## config.mk

```make
export PLATFORM = asap7
export DESIGN_NAME = alu_exec_unit
export DESIGN_NICKNAME = d
export VERILOG_FILES = /design/src/rtl/alu_pkg.sv /design/src/rtl/alu_serial_shifter.sv /design/src/rtl/alu_exec_unit.sv
export SDC_FILE = /design/constraint.sdc
export NUM_CORES = 1
export LEC_CHECK = 0
export BUFFER_PORTS_ARGS = -buffer_cell BUFx2_ASAP7_75t_R
export CAP_MARGIN = 20
export CORE_ASPECT_RATIO = 0.8
export CORE_MARGIN = 1.5
export CORE_UTILIZATION = 37
export CORNER = TC
export CTS_CLUSTER_SIZE = 20
export DETAILED_ROUTE_END_ITERATION = 6
export HOLD_SLACK_MARGIN = 2.0
export PLACE_DENSITY_LB_ADDON = 0.3
export SLEW_MARGIN = 25
export SYNTH_ARGS = -nofsm -noshare
export SYNTH_HDL_FRONTEND = slang
export SYNTH_HIERARCHICAL = 1
export SYNTH_MINIMUM_KEEP_SIZE = 0
export SYNTH_SLANG_ARGS = --single-unit
```

## constraint.sdc

```tcl
# times in ps, capacitances in fF
create_clock -name clk -period 610 [get_ports clk]
set_clock_uncertainty 20 [all_clocks]
set_input_delay 183 -clock clk [delete_from_list [all_inputs] [get_ports clk]]
set_output_delay 183 -clock clk [all_outputs]
set_load 0.5 [all_outputs]
```

## src/rtl/alu_pkg.sv

```systemverilog
// Shared ALU definitions: opcode encoding, FSM state encoding and datapath defaults.
// Consumed by alu_exec_unit, alu_serial_shifter and the opcode producer.
package alu_pkg;

  localparam int unsigned XLEN_DEF  = 32;
  localparam int unsigned OPCODE_W  = 3;
  localparam int unsigned SHAMT_W   = 5;
  localparam int unsigned STATE_W   = 2;

  localparam logic [OPCODE_W-1:0] OP_SLT = 3'b000;
  localparam logic [OPCODE_W-1:0] OP_ADD = 3'b001;
  localparam logic [OPCODE_W-1:0] OP_SUB = 3'b010;
  localparam logic [OPCODE_W-1:0] OP_AND = 3'b011;
  localparam logic [OPCODE_W-1:0] OP_OR  = 3'b100;
  localparam logic [OPCODE_W-1:0] OP_SLL = 3'b101;
  localparam logic [OPCODE_W-1:0] OP_SRL = 3'b110;
  localparam logic [OPCODE_W-1:0] OP_XOR = 3'b111;

  localparam logic [STATE_W-1:0] ST_IDLE  = 2'd0;
  localparam logic [STATE_W-1:0] ST_SHIFT = 2'd1;
  localparam logic [STATE_W-1:0] ST_DONE  = 2'd2;

endpackage

```

## src/rtl/alu_serial_shifter.sv

```systemverilog
// Serial 1-bit-per-cycle logical shifter: loads operand and count on start,
// then shifts once per cycle until the count is exhausted.
module alu_serial_shifter
  import alu_pkg::*;
#(
  parameter int unsigned XLEN = XLEN_DEF
) (
  input  logic               clk,
  input  logic               rst_n,
  input  logic               start,
  input  logic [SHAMT_W-1:0] shamt,
  input  logic               dir,
  input  logic [XLEN-1:0]    operand,
  output logic               done,
  output logic [XLEN-1:0]    value
);

  logic [XLEN-1:0]    acc_q;
  logic [SHAMT_W-1:0] cnt_q;
  logic               dir_q;

  // value is the accumulator after this cycle's shift; done flags the final step
  assign value = dir_q ? (acc_q >> 1) : (acc_q << 1);
  assign done  = (cnt_q == SHAMT_W'(1));

  always_ff @(posedge clk or negedge rst_n) begin
    if (!rst_n) begin
      acc_q <= '0;
      cnt_q <= '0;
      dir_q <= 1'b0;
    end else if (start) begin
      acc_q <= operand;
      cnt_q <= shamt;
      dir_q <= dir;
    end else if (cnt_q != '0) begin
      acc_q <= value;
      cnt_q <= cnt_q - SHAMT_W'(1);
    end
  end

endmodule

```

## src/rtl/alu_exec_unit.sv

```systemverilog
// ALU execution unit with valid/ready handshake; shifts run serially unless
// ALU_FAST_SHIFT_EN is defined, which selects a single-cycle barrel shifter.
module alu_exec_unit
  import alu_pkg::*;
#(
  parameter int unsigned XLEN = XLEN_DEF
) (
  input  logic                clk,
  input  logic                rst_n,
  input  logic                in_valid,
  output logic                in_ready,
  input  logic [OPCODE_W-1:0] ALU_opcode,
  input  logic [XLEN-1:0]     operand_a,
  input  logic [XLEN-1:0]     operand_b,
  output logic                out_valid,
  input  logic                out_ready,
  output logic [XLEN-1:0]     result,
  output logic                zero
);

  logic [STATE_W-1:0] state_q, state_d;
  logic [XLEN-1:0]    result_q, result_d;
  logic [XLEN-1:0]    alu_c;
  logic [SHAMT_W-1:0] shamt;
  logic               serial_c;
  logic               start_c;
  logic               shift_done;
  logic [XLEN-1:0]    shift_value;

  assign shamt = operand_b[SHAMT_W-1:0];

`ifdef ALU_FAST_SHIFT_EN
  assign serial_c    = 1'b0;
  assign shift_done  = 1'b0;
  assign shift_value = '0;
`else
  logic is_shift;
  assign is_shift = (ALU_opcode == OP_SLL) || (ALU_opcode == OP_SRL);
  assign serial_c = is_shift && (shamt != '0);

  alu_serial_shifter #(.XLEN(XLEN)) u_shifter (
    .clk     (clk),
    .rst_n   (rst_n),
    .start   (start_c),
    .shamt   (shamt),
    .dir     (ALU_opcode == OP_SRL),
    .operand (operand_a),
    .done    (shift_done),
    .value   (shift_value)
  );
`endif

  // Single-cycle operations; serial shifts only reach here with shamt == 0
  always_comb begin
    alu_c = '0;
    case (ALU_opcode)
      OP_SLT: alu_c = XLEN'($signed(operand_a) < $signed(operand_b));
      OP_ADD: alu_c = operand_a + operand_b;
      OP_SUB: alu_c = operand_a - operand_b;
      OP_AND: alu_c = operand_a & operand_b;
      OP_OR:  alu_c = operand_a | operand_b;
`ifdef ALU_FAST_SHIFT_EN
      OP_SLL: alu_c = operand_a << shamt;
      OP_SRL: alu_c = operand_a >> shamt;
`else
      OP_SLL: alu_c = operand_a;
      OP_SRL: alu_c = operand_a;
`endif
      OP_XOR: alu_c = operand_a ^ operand_b;
      default: alu_c = '0;
    endcase
  end

  // Next-state and result update
  always_comb begin
    state_d  = state_q;
    result_d = result_q;
    start_c  = 1'b0;
    case (state_q)
      ST_IDLE: begin
        if (in_valid) begin
          if (serial_c) begin
            start_c = 1'b1;
            state_d = ST_SHIFT;
          end else begin
            result_d = alu_c;
            state_d  = ST_DONE;
          end
        end
      end
      ST_SHIFT: begin
        if (shift_done) begin
          result_d = shift_value;
          state_d  = ST_DONE;
        end
      end
      ST_DONE: begin
        if (out_ready) state_d = ST_IDLE;
      end
      default: state_d = ST_IDLE;
    endcase
  end

  always_ff @(posedge clk or negedge rst_n) begin
    if (!rst_n) begin
      state_q  <= ST_IDLE;
      result_q <= '0;
    end else begin
      state_q  <= state_d;
      result_q <= result_d;
    end
  end

  assign in_ready  = (state_q == ST_IDLE);
  assign out_valid = (state_q == ST_DONE);
  assign result    = result_q;
  assign zero      = (result_q == '0);

endmodule
```

==> out/results.ini, run 1 <==
[run_status]
run_status=finished, final reports clean

[sta]
totalNegativeSetupSlack_ps=0
finalHoldViolCount=0
clock.fmax_mhz=1820
timing_worst_slew_pin_value_ps=214
worst_slew_margin_rel_pct=33.2
final.min_clock_period_ps=551
hold_slack_ps=41.5
setup_violations=0
rsz0062_at_grt=false
finalMaxSlewViolations=0
layout_worst_path_cycle_share_pct=90.3

[detailed_routing]
detail_route.vias_per_cell=8.54
drt_first_iter_violations=433
drtAntennaViolNets=0
drt_pass1_iterations=5
detailroute.via_count=13200
routed_wl_um=4590
route.detailed.wl_per_inst_um=2.97
route.detailed.drc=0

[power_and_ir_drop]
power_density_nw_per_um2=7120
power_report.internal_total_uw=688
p_comb_share_pct=61.5
standby_leakage_power_uw=0.118
netSwitchingPower_uw=492
power_switching_share_pct=41.7
clock_power_share_pct=11.2
max-vdd-ir-drop_uv=2740
power.share.sequential_pct=27.3

[clock_tree]
clkSinkCount=72
cts_hold_repair.buffers=0
cts_root_buf=BUFx8
clk_latency_worst_skew_pair_ps=56
post_cts.resized_instances=0
cts_tree=built
path_clk_slew_ps=17
cts-buffers-inserted=9
setup_bufs_post_cts=0
ctsHtreeMaxLevel=3
clockBufferDepth=2

[synthesis]
netlist_area_um2=152
async_flop_share_pct=100
synth_common_cells=AO21x1 (166), INVx1 (144), AND2x2 (118), BUFx2 (86), DFFASRHQNx1 (72)
main_flop_type_after_synthesis=DFFASRHQNx1
avgSynthCellArea_um2=0.119
synth-seq-area-share_pct=17.9
yosys_register_bits=72
synth_most_common_cell=AO21x1
post-synth-top-area-cell=DFFASRHQNx1
synth_cells=1277
synth_top_area_share_pct=17.9
synth.lib_cells_used.distinct=48
post_synth_main_area_contributors=DFFASRHQNx1 (18%), AO21x1 (9.5%), AND2x2 (6.8%)
yosys_warnings=33

[placement]
port_buffers=105
dp_hpwl_um=3650
place_congestion=0.614

[global_routing]
global_route_wire_length_before_repair_um=6710
globalRouteOverflowTotal=0
grt_max_degree=69
track_usage_pct=9.82
first_global_vias=11200

[final_layout]
post_route_cells_drive_above_1_share_pct=42.8
layout.nets=1482
syn_to_final_growth_pct=8.83
postLayoutCoreUtil_pct=41.1
antenna-diode-count=0

[floorplanning]
num_rows=66
floorplan.die.height_um=21.1
die_area_um2=543
fp.coreArea_um2=403
die_w_um=25.7
io_pins=106
initial_utilization_pct=37.7

[worst_setup_path]
critPathRequiredTime_ps=639
timing.critical_path.to_type=register
path_max_fanout=6
critical_path_arrival_ps=580
critical_path.startpoint_type=input port
timing.setup.critical_path_class=in -> reg

[hold_path]
timing.hold.worst.class=reg -> reg

[job]
drv_cap=0

-- layout by cell type, fill, tap and decap left out, drive strengths merged, types with 5 or more instances in the layout --
cell type / instances
OR3: 38
AOI211: 35
AO22: 9
NAND2: 44
DFFASRHQN: 72
AND2: 118
INV: 146
XNOR2: 44
OAI21: 12
TIEHI: 72
AND5: 5
OA21: 49
OA211: 46
XOR2: 45
OR2: 28
AND4: 14
AO221: 44
AOI22: 5
AND3: 26
AO32: 15
AO21: 166
OAI22: 11
BUF: 163
OA22: 37
NOR2: 35
MAJ: 52
AO31: 9
AOI21: 49
-- power groups by stage --
stage | Combinational (uW) | Clock, uW | Sequential [uW]
2_1_floorplan | 624 | 0 | 305
3_3_place_gp | 714 | 0 | 323
3_5_place_dp | 719 | 0 | 324
4_1_cts | 721 | 132 | 321
5_1_grt | 758 | 137 | 327
6_report | 726 | 132 | 321
-- flip-flops by register name (all words and copies together) (netlist names) --
name,flops
result,32
u_shifter/dir_q,1
u_shifter/acc_q,32
u_shifter/cnt_q,5
state_q,2
-- metal layers --
| metal | part of all wire, % | wire length [um] | up-vias | global-route usage (%) |
|---|---|---|---|---|
| M4 | 12 | 528 | 80 | 2.98 |
| M2 | 38 | 1730 | 7442 | 23.3 |
| M1 | - | - | 4745 | - |
| M7 | 0 | 0 | - | 0 |
| M5 | 2.3 | 104 | 0 | 1.83 |
| M3 | 49 | 2230 | 935 | 19.5 |
| M6 | 0 | 0 | 0 | 0 |
-- worst max-delay path, cell delays in order --
cell and delay (ps):
BUFx2 23, AND2x2 26, FAx1 34, INVx1 18, MAJx2 31, MAJx2 33
AO32x1 36, AOI221x1 35, OA31x2 44, OA21x2 25, XNOR2x2 34, AO221x1 29
AO22x1 26
-- path summary, 6_finish.rpt --
check | to | cells after the start | slack (ps) | from
worst max-delay path | result[26] | 13 | 59 | operand_a[0]
worst min-delay path | result[27] | 1 | 41 | result[27]
worst max register to register | result[4] | 7 | 199 | state_q[0]
worst min register to register | result[27] | 1 | 41 | result[27]
max in group asynchronous | u_shifter/cnt_q[3] | 4 | 337 | rst_n
min in group asynchronous | u_shifter/acc_q[28] | 1 | 99 | rst_n
-- kinds of logic after synthesis --
| group | after synthesis | synth area share (%) |
|---|---|---|
| simple gates | 319 | 19.0 |
| other cells | 2 | 0.0575 |
| flops | 72 | 17.9 |
| xor+xnor | 89 | 9.41 |
| fa+ha+maj | 54 | 4.75 |
| compound gates | 499 | 39.3 |
| buf+inv | 242 | 9.52 |
-- area by class of cell --
cell class / count / area, um2
tie cells: 72 / 3.15
fillers: 2135 / 238
repair buffers: 148 / 12.1
clock buffers: 15 / 2.48
multi-input cells: 961 / 110
inverters: 145 / 6.36
flip-flops and latches: 72 / 27.3
well taps: 132 / 3.85
clock inverters: 1 / 0.0729
-- stage by stage --
step | setup WS (ps) | total power [uW] | area [um2] | instances
finish | 59.5 | 1180 | 166 | 1546
global route | 51.7 | 1220 | 166 | 1546
detailed placement | 5.14 | 1040 | 162 | 1528
global placement | 9.26 | 1040 | 162 | 1528
CTS | 64.6 | 1170 | 165 | 1544
floorplan | 50.6 | 929 | 155 | 1347
Power figures use the tool's default switching activity.
==> inputs of run 2 (changes only) <==
--- a/config.mk
+++ b/config.mk
@@ -14,7 +14,7 @@
 export CTS_CLUSTER_SIZE = 20
 export DETAILED_ROUTE_END_ITERATION = 6
 export HOLD_SLACK_MARGIN = 2.0
-export PLACE_DENSITY_LB_ADDON = 0.3
+export PLACE_DENSITY = 0.61
 export SLEW_MARGIN = 25
 export SYNTH_ARGS = -nofsm -noshare
 export SYNTH_HDL_FRONTEND = slang
==> run 2 against run 1 <==
Net effect:
- sequential cell count is the same
- clock power is essentially flat
- final cell count about the same
- count of clock-buffer cells in the layout shrank 2
- combinational power about the same
- sequential share of layout area is essentially flat
- first-iteration DRC count shrank 0.92%
- via count down 0.15%
- power is 0.20% lower
- critical path type unchanged
==> out/results.ini, run 2 (synthesis gave the netlist of run 1 again) <==
[run_status]
run_status=finished, final reports clean

[sta]
layout_worst_path_cycle_share_pct=88.9  ; -1.3 points
worst_slew_margin_rel_pct=37.2  ; +3.9 points
final_setup_slack_of_the_worst_path_ps=67.5  ; +8.07 ps
final.min_clock_period_ps=542  ; -8.07 ps
finalHoldViolCount=0  ; unchanged
finalMaxSlewViolations=0  ; unchanged
rsz0062_at_grt=false
totalNegativeSetupSlack_ps=0  ; unchanged
clock.fmax_mhz=1840  ; +1.5%
setup_violations=0  ; unchanged
timing_worst_slew_pin_value_ps=201  ; -12.6 ps

[worst_setup_path]
path_max_fanout=8  ; +2
rr_worst_depth=7  ; unchanged
r2r-end=result[4]
regToRegSetupSlack_ps=188  ; -11 ps
timing.critical_path.to_type=register
critical_path.reg2reg.startpoint=state_q[0]
critPathRequiredTime_ps=639  ; about the same
timing.setup.critical_path_class=in -> reg
critical_path.startpoint_type=input port
origin_of_the_worst_setup_path=operand_b[0]
critical_path_arrival_ps=571  ; -9 ps

[clock_tree]
clk_latency_worst_skew_pair_ps=55  ; about the same
path_clk_slew_ps=17  ; about the same
setup_bufs_post_cts=0  ; unchanged
post_cts.resized_instances=0  ; unchanged
cts_root_buf=BUFx8
cts_hold_repair.buffers=0  ; unchanged
cts-buffers-inserted=9  ; unchanged
ctsHtreeMaxLevel=3  ; unchanged
cts_tree=built
clkSinkCount=72  ; unchanged
clockBufferDepth=2  ; unchanged

[power_and_ir_drop]
max-vdd-ir-drop_uv=2640  ; -3.8%
power_density_nw_per_um2=7130  ; about the same
standby_leakage_power_uw=0.117  ; -0.62%

[hold_path]
start_point_of_the_worst_min_delay_path=result[27]
worst_hold_path.num_cells=1  ; unchanged
min_to=result[27]
timing.hold.worst.class=reg -> reg

[placement]
dp_slack_ps=14.0  ; +8.86 ps
port_buffers=105  ; unchanged
place_congestion=0.616  ; +0.37%
dp_hpwl_um=3670  ; +0.57%

[global_routing]
grt_max_degree=42  ; -39%
track_usage_pct=9.91  ; +0.084 points
globalRouteOverflowTotal=0  ; unchanged
global_route_wire_length_before_repair_um=6770  ; +0.76%
first_global_vias=11300  ; +0.81%

[detailed_routing]
drt_pass1_iterations=4  ; -1
detail_route.vias_per_cell=8.52  ; -0.22%
route.detailed.drc=0  ; unchanged
drt_first_iter_violations=429  ; -0.92%
route.detailed.wl_per_inst_um=2.98  ; +0.31%
detailroute.via_count=13200  ; -0.15%
drtAntennaViolNets=0  ; unchanged
routed_wl_um=4610  ; +0.37%

[final_layout]
final_common_cell=AO21x1
nFillCells=2095  ; -1.9%
layout.nets=1483  ; +0.067%
post_route_cells_drive_above_1_share_pct=42.8  ; about the same
antenna-diode-count=0  ; unchanged
syn_to_final_growth_pct=8.52
layout_common_cells=AO21x1 (166), INVx1 (144), AND2x2 (118)

[floorplanning]
floorplan.die.height_um=21.1  ; unchanged
io_pins=106  ; unchanged
die_w_um=25.7  ; unchanged
initial_utilization_pct=37.7  ; unchanged
die_area_um2=543  ; unchanged
fp.coreArea_um2=403  ; unchanged
num_rows=66  ; unchanged

[job]
drv_cap=0  ; unchanged

run 2: cell types whose count changed in the layout (fill, tap and decap cells not counted), sizes merged:
cell | before | now
BUF | 163 | 162
INV | 146 | 148
run 2: worst max-delay path by stage:
stage / cells past startpoint / end / slack (ps)
CTS: 13 / result[26] / 73
finish: 13 / result[26] / 68
global route: 13 / result[26] / 60
detailed placement: 13 / result[26] / 14
floorplan: 11 / result[31] / 51
global placement: 13 / result[26] / 16
run 2: layout make-up:
class / count / area [um2] / share of cell area (%)
Multi-Input combinational cell: 961 / 110 / 66.8
Sequential cell: 72 / 27.3 / 16.5
Timing Repair Buffer: 149 / 11.7 / 7.07
Inverter: 145 / 6.36 / 3.85
Tap cell: 132 / 3.85 / 2.33
Tie cell: 72 / 3.15 / 1.91
Clock buffer: 13 / 2.26 / 1.37
Clock inverter: 3 / 0.248 / 0.150
run 2: per-layer routing:
metal	routed length, um	track usage (%)	vias up
M6	0	0	0
M3	2230	19.7	901
M2	1810	24.1	7449
M4	462	2.35	84
M7	0	0	-
M5	110	1.84	0
M1	-	-	4748
run 2: critical path, stage by stage:
cell,delay (ps)
BUFx2,24
AND2x2,28
FAx1,27
INVx1,16
MAJx2,30
MAJx2,33
AO32x1,35
AOI221x1,32
OA31x2,43
OA21x2,25
XNOR2x2,34
AO221x1,30
AO22x1,26
run 2: through the flow:
stage               util [%]  cell area (um2)  instances  hold slack [ps]  power, uW
global placement        40.3              163       1531             41.5       1040
finish                  41.0              165       1547             42.6       1180
floorplan                  -              155       1347             37.5        929
detailed placement      40.3              163       1531             41.3       1040
global route            41.0              165       1547             43.1       1220
CTS                     41.0              165       1547             40.9       1170
run 2: power breakdown:
group | switching [uW] | total, uW | internal, uW
combinational | 358 | 725 | 367
clock | 56.4 | 131 | 74.5
sequential | 79.6 | 321 | 242
total | 494 | 1180 | 683
